--- config.mk ---
export PLATFORM = asap7
export DESIGN_NAME = dpwm_counter_multi
export DESIGN_NICKNAME = d
export VERILOG_FILES = /design/src/rtl/dpwm_pkg.sv /design/src/rtl/dpwm_compare_ch.sv /design/src/rtl/dpwm_counter_multi.sv
export SDC_FILE = /design/constraint.sdc
export NUM_CORES = 1
export LEC_CHECK = 0
export BUFFER_PORTS_ARGS = -buffer_cell BUFx4_ASAP7_75t_R
export CAP_MARGIN = 15
export CORE_MARGIN = 1.5
export CORE_UTILIZATION = 55
export CORNER = BC
export CTS_CLUSTER_DIAMETER = 40
export DETAILED_ROUTE_END_ITERATION = 6
export PLACE_DENSITY = 0.78
export SYNTH_ARGS = -nofsm -noshare
export SYNTH_HDL_FRONTEND = slang
export SYNTH_HIERARCHICAL = 1
export SYNTH_MINIMUM_KEEP_SIZE = 0
export SYNTH_SLANG_ARGS = --single-unit
--- constraint.sdc ---
# times in ps, capacitances in fF
create_clock -name CLK -period 420 [get_ports CLK]
set_clock_uncertainty 20 [all_clocks]
set_input_delay 42 -clock CLK [delete_from_list [all_inputs] [get_ports CLK]]
set_output_delay 42 -clock CLK [all_outputs]
set_load 2 [all_outputs]
--- src/rtl/dpwm_pkg.sv ---
// Shared encodings and reset defaults for the DPWM timebase.
package dpwm_pkg;

  localparam logic MODE_SAW = 1'b0;
  localparam logic MODE_TRI = 1'b1;

  typedef enum logic {
    DIR_UP   = 1'b0,
    DIR_DOWN = 1'b1
  } dir_t;

  localparam int unsigned DEF_PERIOD = 1000;
  localparam int unsigned DEF_STEP   = 50;

endpackage

--- src/rtl/dpwm_compare_ch.sv ---
// One PWM compare channel: duty shadow/active pair and registered comparator.
module dpwm_compare_ch #(
  parameter int unsigned WIDTH = 10
) (
  input  logic             CLK,
  input  logic             reset,
  input  logic             en,
  input  logic             load_shadow,
  input  logic [WIDTH-1:0] shadow_data,
  input  logic             boundary,
  input  logic [WIDTH-1:0] cuenta,
  output logic             pwm
);

  logic [WIDTH-1:0] shadow_q;
  logic [WIDTH-1:0] active_q;

  // Shadow takes writes any time; active copies the pre-write shadow at the boundary.
  always_ff @(posedge CLK) begin
    if (reset) begin
      shadow_q <= '0;
      active_q <= '0;
      pwm      <= 1'b0;
    end else begin
      if (load_shadow) shadow_q <= shadow_data;
      if (boundary)    active_q <= shadow_q;
      if (en)          pwm      <= (cuenta < active_q);
    end
  end

endmodule

--- src/rtl/dpwm_counter_multi.sv ---
// Multi-channel DPWM timebase: sawtooth/triangle counter with boundary-buffered config.
module dpwm_counter_multi
  import dpwm_pkg::*;
#(
  parameter int unsigned WIDTH      = 10,
  parameter int unsigned CHANNELS   = 4,
  parameter int unsigned DEF_PERIOD = dpwm_pkg::DEF_PERIOD,
  parameter int unsigned DEF_STEP   = dpwm_pkg::DEF_STEP
) (
  input  logic                CLK,
  input  logic                reset,
  input  logic                en,
  input  logic                mode,
  input  logic [WIDTH-1:0]    period,
  input  logic [WIDTH-1:0]    step,
  input  logic                duty_wr,
  input  logic [((CHANNELS > 1) ? $clog2(CHANNELS) : 1)-1:0] duty_sel,
  input  logic [WIDTH-1:0]    duty_data,
  output logic [WIDTH-1:0]    cuenta,
  output logic [CHANNELS-1:0] pwm_out,
  output logic                wrap
);

  localparam int unsigned SEL_W = (CHANNELS > 1) ? $clog2(CHANNELS) : 1;
  localparam int unsigned AW    = WIDTH + 1;

  logic [WIDTH-1:0] cnt_q, cnt_d;
  logic [WIDTH-1:0] per_q;
  logic [WIDTH-1:0] stp_q;
  logic             mode_q;
  dir_t             dir_q, dir_d;
  logic [AW-1:0]    sum_c;
  logic             bnd_c;

  assign sum_c = {1'b0, cnt_q} + {1'b0, stp_q};

  // Counter next-state and direction FSM.
  always_comb begin
    cnt_d = cnt_q;
    dir_d = dir_q;
    bnd_c = 1'b0;
    if (en) begin
      if (mode_q == MODE_SAW) begin
        if (cnt_q >= per_q) begin
          cnt_d = '0;
          bnd_c = 1'b1;
        end else begin
          cnt_d = sum_c[WIDTH] ? '1 : sum_c[WIDTH-1:0];
        end
      end else if (per_q == '0) begin
        cnt_d = '0;
        bnd_c = 1'b1;
      end else begin
        case (dir_q)
          DIR_UP: begin
            if (sum_c >= {1'b0, per_q}) begin
              cnt_d = per_q;
              dir_d = DIR_DOWN;
            end else begin
              cnt_d = sum_c[WIDTH-1:0];
            end
          end
          default: begin
            if (cnt_q <= stp_q) begin
              cnt_d = '0;
              dir_d = DIR_UP;
              bnd_c = 1'b1;
            end else begin
              cnt_d = cnt_q - stp_q;
            end
          end
        endcase
      end
      if (bnd_c) dir_d = DIR_UP;
    end
  end

  // Counter, direction, active config and wrap pulse registers.
  always_ff @(posedge CLK) begin
    if (reset) begin
      cnt_q  <= '0;
      dir_q  <= DIR_UP;
      per_q  <= WIDTH'(DEF_PERIOD);
      stp_q  <= WIDTH'(DEF_STEP);
      mode_q <= MODE_SAW;
      wrap   <= 1'b0;
    end else begin
      cnt_q <= cnt_d;
      dir_q <= dir_d;
      wrap  <= bnd_c;
      if (bnd_c) begin
        per_q  <= period;
        stp_q  <= step;
        mode_q <= mode;
      end
    end
  end

  assign cuenta = cnt_q;

  for (genvar i = 0; i < CHANNELS; i++) begin : g_ch
    dpwm_compare_ch #(.WIDTH(WIDTH)) u_ch (
      .CLK         (CLK),
      .reset       (reset),
      .en          (en),
      .load_shadow (duty_wr && (duty_sel == SEL_W'(i))),
      .shadow_data (duty_data),
      .boundary    (bnd_c),
      .cuenta      (cnt_q),
      .pwm         (pwm_out[i])
    );
  end

endmodule

==> impl_metrics.json, run 1 <==
{
  "dp.cells": 928,
  "ys.flop_type": "DFFHQNx1",
  "grt_max_degree": 30,
  "cts_buffer_depth": 2,
  "synth_cell_type_count": 40,
  "layout-drive-gt1-share_pct": 49.2,
  "r2r_setup_slack_ps": -21,
  "hold_slack_ps": 3.14,
  "grt_usage_pct": 9.67,
  "die_y_um": 16.6,
  "tightest_slew_ps": 127,
  "cellPowerDensity_nw_per_um2": 10500,
  "die-width_um": 16.6,
  "end_kind": "register",
  "synthCells": 803,
  "clkSlewWorstSetupHoldPaths_ps": 12,
  "overflow": 0,
  "multi_input_area_um2": 60.2,
  "num_io_pins": 52,
  "vias_per_cell": 7.77,
  "antenna_cells": 0,
  "syn2layout_area_growth_pct": 17.5,
  "synth-seq-area-share_pct": 33.4,
  "post-route-util_pct": 65.3,
  "vdd_drop_max_uv": 3950,
  "fmax_ghz": 2.27,
  "critPathLaunchType": "register",
  "crit_start": "stp_q[0]",
  "std_cell_rows": 50,
  "stdcell_count": 1004,
  "core_um2": 184,
  "gp_congestion": 0.598,
  "crit_fanout": 29,
  "wl_per_cell_um": 2.24,
  "reg2reg_from": "stp_q[0]",
  "period_minus_slack_ps": 441,
  "cts_tree": "built",
  "setup_tns_ps": -897,
  "rr_endpoint": "stp_q[3]",
  "fillers": 880,
  "crit_required_ps": 452,
  "leakage_uw": 0.0869,
  "totalWireLength_mm": 2.25,
  "grt_pass1_wl_mm": 3.52,
  "portBuffers": 51,
  "drc": 0,
  "yosys_warnings": 36,
  "grt_pass1_vias": 7110,
  "die_area_um2": 276,
  "cts_sinks": 117,
  "htree_num_levels": 4,
  "p_total_uw": 1260,
  "final_antenna_net_count": 0,
  "finalCritPeriodShare_pct": 105,
  "final_nets": 935,
  "syn_area_per_cell_um2": 0.127,
  "clk_latency_ps": 62,
  "setup_viol": 61,
  "maxCapViolations": 0,
  "cts_made_buffers": 17,
  "start_util_pct": 55.6,
  "vias": 7799,
  "dp_hpwl_mm": 1.58,
  "ys_seq_elements": 117,
  "r2r_cells": 19,
  "drtPass1Iterations": 4,
  "crit_arrival_ps": 473,
  "min_path_type": "in -> reg",
  "seq_area_um2": 34.1,
  "synth-async-reset-ratio_pct": 0,
  "hold_viol": 0,
  "finalWorstSetupSlack_ps": -21.3,
  "drt_iter0_drc": 204,
  "path_class": "reg -> reg",
  "relSlewSlack_pct": 60.2,
  "rsz0062_at_grt": "true",
  "violations": "negative setup slack",
  "status": "finished with violations",
  "crit_path_end": "stp_q[3]",
  "synth_fp_nets": 846,
  "finalMaxSlewViolations": 0,
  "root_buffer": "BUFx4",
  "syn-cell-area_um2": 102
}
-- power breakdown --
group	internal, uW	switching [uW]	total (uW)
combinational	113	94.1	208
clock	397	207	604
sequential	437	14.3	452
total	948	316	1260
-- placed cells by master (no fill, tap or decap), types with 9 or more instances in the layout --
cell type and count:
AND2x2 18, AND3x1 17, AO21x1 26, AO221x1 9, BUFx10 16, BUFx2 36
BUFx3 21, BUFx4 53, DFFHQNx1 117, INVx1 108, MAJx2 29, NAND2x1 105
NAND2x2 11, NOR2x1 11, OA211x2 113, OA21x2 29, OR2x2 35, OR3x1 16
XNOR2x2 16, XOR2x2 21
-- repair_timing --
action | in CTS | in global routing
gates cloned | 3 | 0
hold endpoints to repair | 56 | 4
hold buffers | 32 | 4
setup endpoints to repair | 60 | 69
pin swaps | 1 | 1
setup buffers | 2 | 4
resized for setup | 13 | 1
-- worst min-delay path by stage --
stage	startpoint	endpoint	slack, ps	depth (start not counted)
2_1_floorplan	reset	cuenta[1]	19	1
3_3_place_gp	g_ch[3].u_ch/pwm	g_ch[3].u_ch/pwm	25	2
3_5_place_dp	g_ch[3].u_ch/pwm	g_ch[3].u_ch/pwm	24	2
4_1_cts	reset	wrap	2	3
5_1_grt	period[4]	per_q[4]	0.1	3
6_report	step[6]	stp_q[6]	3	3
-- critical path, cell delays in order (launching register included) --
cell      delay (ps)
DFFHQNx1          40
INVx1             10
AND2x2            17
FAx1              20
INVx1             11
MAJx2             21
MAJx2             22
MAJx2             21
MAJx2             22
MAJx2             21
MAJx2             22
FAx1              16
INVx1             13
FAx1              20
AND2x2            20
OA21x2            17
AO211x2           23
BUFx6f            21
OR2x2             21
OA211x2           19
-- layout make-up --
type / instances / share of cell area, %
inverter: 109 / 4.02
clock buffer: 24 / 4.68
tap: 100 / 2.43
clock inverter: 7 / 0.984
multi-input combinational: 531 / 50.1
timing repair buffer: 116 / 9.35
sequential: 117 / 28.4
-- sequential cells by signal (all words and copies together) (netlist names), 4 cells and up --
register            cells
per_q                  10
g_ch.u_ch/pwm           4
cuenta                 10
stp_q                  10
g_ch.u_ch/active_q     40
g_ch.u_ch/shadow_q     40
-- cells by family after synthesis --
kind of cell | after synthesis | synth area share (%)
xor gates and xnor gates | 38 | 5.98
and+or+nand+nor | 228 | 19.9
buffers and inverters | 155 | 8.21
DFF | 117 | 33.4
AOI/OAI and AO/OA | 230 | 27.6
adders and majority gates | 35 | 4.92
-- metrics by stage --
| step | cell area (um^2) | setup slack [ps] |
|---|---|---|
| after floorplan | 103 | -28.2 |
| after global placement | 109 | -20.3 |
| after detailed placement | 109 | -24.8 |
| after CTS | 119 | -9.87 |
| after global routing | 120 | -27.1 |
| final | 120 | -21.3 |
-- cells in the mapped netlist, types with 2 or more instances --
cell type / instances / share of area (%)
INVx1: 109 / 4.7
NOR2x1: 11 / 0.94
AOI221x1: 2 / 0.40
OA31x2: 3 / 0.64
AO32x1: 3 / 0.34
BUFx2: 40 / 2.9
OA21x2: 29 / 2.9
AO22x1: 7 / 0.90
OA211x2: 113 / 13
FAx1: 6 / 1.2
OR4x1: 4 / 0.40
XOR2x2: 21 / 3.3
AOI211x1: 6 / 1.0
AO221x1: 9 / 1.3
NAND2x2: 2 / 0.29
OAI22x1: 2 / 0.29
AND4x1: 8 / 0.80
OA22x2: 8 / 1.1
XNOR2x2: 16 / 2.5
AND2x2: 18 / 1.5
OAI21x1: 6 / 0.69
AOI22x1: 3 / 0.43
DFFHQNx1: 117 / 33
NAND2x1: 114 / 9.8
AO21x1: 26 / 2.2
MAJx2: 29 / 3.7
OR3x1: 16 / 1.4
BUFx6f: 3 / 0.43
OR2x2: 35 / 3.0
BUFx3: 3 / 0.26
AND3x1: 17 / 1.5
AO22x2: 4 / 0.57
AO211x2: 6 / 1.4
-- per-layer routing --
layer | global-route usage (%) | vias to the layer above | wire, um
M7 | 0 | - | 0
M6 | 0 | 0 | 0
M5 | 2.40 | 0 | 63
M4 | 2.37 | 69 | 195
M3 | 21.2 | 509 | 1190
M2 | 20.5 | 4286 | 794
M1 | - | 2935 | -
Note: power is estimated with default switching activity, not from simulation.
==> inputs of run 2 (changes only) <==
HOLD_SLACK_MARGIN = 6.0   (was unset)
SETUP_SLACK_MARGIN = 20.0   (was unset)
SYNTH_HIERARCHICAL = unset   (was 1)
SYNTH_MINIMUM_KEEP_SIZE = unset   (was 0)
==> run 2 against run 1 <==
The run now ends clean. Sequential power down 0.9%. Synthesized area about the same. Power down 0.27%. Hold slack better by 8.3 ps. Sequential share of layout area up 0.40 points. Routed wire length down 2.5%. Highest routed layer unchanged.
==> impl_metrics.json, run 2 <==
{
  "power.switching_fraction_pct": 24.2,
  "crit_fanout": 17,
  "cellPowerDensity_nw_per_um2": 10600,
  "ctsResizeCount": 0,
  "num_io_pins": 52,
  "final_cell_mix": "DFFHQNx1, OA211x2, INVx1",
  "synthCells": 794,
  "slowest_delay_ps": 69,
  "cts_made_buffers": 17,
  "min_path_type": "in -> reg",
  "crit_slowest_cell": "FAx1",
  "layout-drive-gt1-share_pct": 49.3,
  "top_regs": "g_ch.u_ch.active_q (40), g_ch.u_ch.shadow_q (40)",
  "vdd_drop_max_uv": 4100,
  "vias": 7570,
  "start_util_pct": 55.6,
  "period_minus_slack_ps": 392,
  "setup_tns_ps": 0,
  "cts_sinks": 117,
  "path_cells": "NOR2x1 > FAx1 > OA211x2 > AO221x1 > AO32x1 > OR4x1 > AND5x1 > AOI211x1 > BUFx6f > AND3x1 > OA31x2",
  "post-cts-setup-buffers": 0,
  "synth_top_area_share_pct": 33.4,
  "status": "finished, final reports clean",
  "synth.most_common_cell": "DFFHQNx1",
  "cpLargestDelayFamily": "compound AO/OA/AOI/OAI gates",
  "seqPwrFrac_pct": 35.6,
  "drtPass1Iterations": 4,
  "synth_cell_type_count": 39,
  "finalCritPeriodShare_pct": 93.4,
  "overflow": 0,
  "switchingPower_uw": 305,
  "ys_top_cells_by_area": "DFFHQNx1, OA211x2, NAND2x1",
  "hold_slack_ps": 11.5,
  "wl_per_cell_um": 2.21,
  "critPathLaunchType": "register",
  "portBuffers": 51,
  "synth-seq-area-share_pct": 33.4,
  "ys.flop_type": "DFFHQNx1",
  "fillers": 881,
  "std_cell_rows": 50,
  "gp_congestion": 0.557,
  "die_y_um": 16.6,
  "power_frac_clock_pct": 49.4,
  "syn2layout_area_growth_pct": 15.8,
  "synth_fp_nets": 834,
  "maxCapViolations": 0,
  "grt_usage_pct": 9.60,
  "tightest_slew_ps": 140,
  "path_class": "reg -> reg",
  "synth_commonest_cells": "DFFHQNx1, OA211x2, INVx1",
  "drt_iter0_drc": 213,
  "root_buffer": "BUFx4",
  "yosys_warnings": 1,
  "clkSlewWorstSetupHoldPaths_ps": 12,
  "hold_viol": 0,
  "vias_per_cell": 7.65,
  "pwr-share-comb_pct": 15.0,
  "final_common_cell": "DFFHQNx1",
  "leakage_uw": 0.0824,
  "clk_latency_ps": 63,
  "ys_seq_elements": 117,
  "crit_arrival_ps": 426,
  "grt_pass1_wl_mm": 3.51,
  "cts_buffer_depth": 2,
  "drc": 0,
  "fmax_ghz": 2.55,
  "synth.largest_area_cell": "DFFHQNx1",
  "cts_tree": "built",
  "relSlewSlack_pct": 56.2,
  "totalWireLength_mm": 2.19,
  "syn-cell-area_um2": 102,
  "synth-async-reset-ratio_pct": 0,
  "htree_num_levels": 4,
  "grt_max_degree": 61,
  "grt_pass1_vias": 7156,
  "rsz0062_at_grt": "false",
  "final_nets": 917,
  "die_area_um2": 277,
  "finalMaxSlewViolations": 0,
  "antenna_cells": 0,
  "p_int_uw": 955,
  "crit_required_ps": 454,
  "dp_hpwl_mm": 1.56,
  "syn_area_per_cell_um2": 0.129,
  "final_antenna_net_count": 0,
  "setup_viol": 0,
  "end_kind": "register",
  "critical_path_buf_inv_count": 1,
  "die-width_um": 16.6,
  "core_um2": 184
}
==> run 2: changes by cell type in the layout (fill, tap and decap cells not counted), sizes merged, moves of 9 or more <==
| cell | delta |
|---|---|
| OR2 | +15 |
| NOR3 | +10 |
| INV | -11 |
| XOR2 | -11 |
| NAND2 | -22 |
| BUF | +9 |
==> run 2: logic make-up (layout without fill, tap and decap cells) <==
group | Yosys count | count (layout) | share of synthesized area, %
buffers and inverters | 157 | 253 | 8.62
and+or+nand+nor | 231 | 231 | 20.8
adders and majority gates | 31 | 31 | 4.19
DFF | 117 | 117 | 33.4
xor gates and xnor gates | 31 | 31 | 4.86
AOI/OAI and AO/OA | 227 | 227 | 28.2
==> run 2: power groups by stage <==
stage               logic, uW  clock network, uW  registers, uW
floorplan                 146                  0            457
global placement          174                  0            460
detailed placement        176                  0            461
CTS                       187                624            448
global route              196                640            449
finish                    189                623            448
==> run 2: worst paths after layout <==
| check | from | endpoint | slack, ps | cells past startpoint |
|---|---|---|---|---|
| max | stp_q[0] | cuenta[1] | 28 | 11 |
| min reg2reg | g_ch[2].u_ch.pwm | g_ch[2].u_ch.pwm | 29 | 2 |
| max reg2reg | stp_q[0] | cuenta[1] | 28 | 11 |
| min | en | g_ch[3].u_ch.pwm | 11 | 4 |
==> run 2: metrics by stage <==
step | cell area [um^2] | worst slack [ps] | instances | utilization [%] | power, uW
after global routing | 118 | 21.1 | 990 | 64.4 | 1280
final | 118 | 27.7 | 990 | 64.4 | 1260
after CTS | 118 | 31.9 | 989 | 64.4 | 1260
after detailed placement | 107 | 29.7 | 903 | 58.5 | 636
after floorplan | 102 | 22.9 | 794 | - | 603
after global placement | 107 | 38.3 | 903 | 58.5 | 634
==> run 2: layout make-up <==
type / count / area (um^2) / share of cell area (%)
timing repair buffer: 124 / 10.9 / 9.21
tap: 100 / 2.92 / 2.46
inverter: 97 / 4.27 / 3.61
clock buffer: 25 / 5.93 / 5.01
clock inverter: 7 / 0.933 / 0.788
sequential: 117 / 34.1 / 28.8
multi-input combinational: 520 / 59.3 / 50.1
==> run 2: what timing repair did <==
item,4_1_cts,5_1_grt
endpoints found under the hold margin,71,1
hold buffers,54,1
endpoints found under the setup margin,0,1
==> run 2: worst min-delay path, stage by stage <==
cell,delay [ps]
BUFx2,10
BUFx4,24
NOR2x1,11
OA21x2,16
==> run 2: per-layer routing <==
| layer | wire length [um] | share of wire, % | vias to the layer above | GRT usage, % |
|---|---|---|---|---|
| M5 | 53 | 2.4 | 0 | 2.52 |
| M2 | 795 | 36 | 4124 | 21.3 |
| M4 | 232 | 11 | 64 | 2.99 |
| M1 | - | - | 2918 | - |
| M6 | 0 | 0 | 0 | 0 |
| M3 | 1110 | 51 | 464 | 19.7 |
| M7 | 0 | 0 | - | 0 |
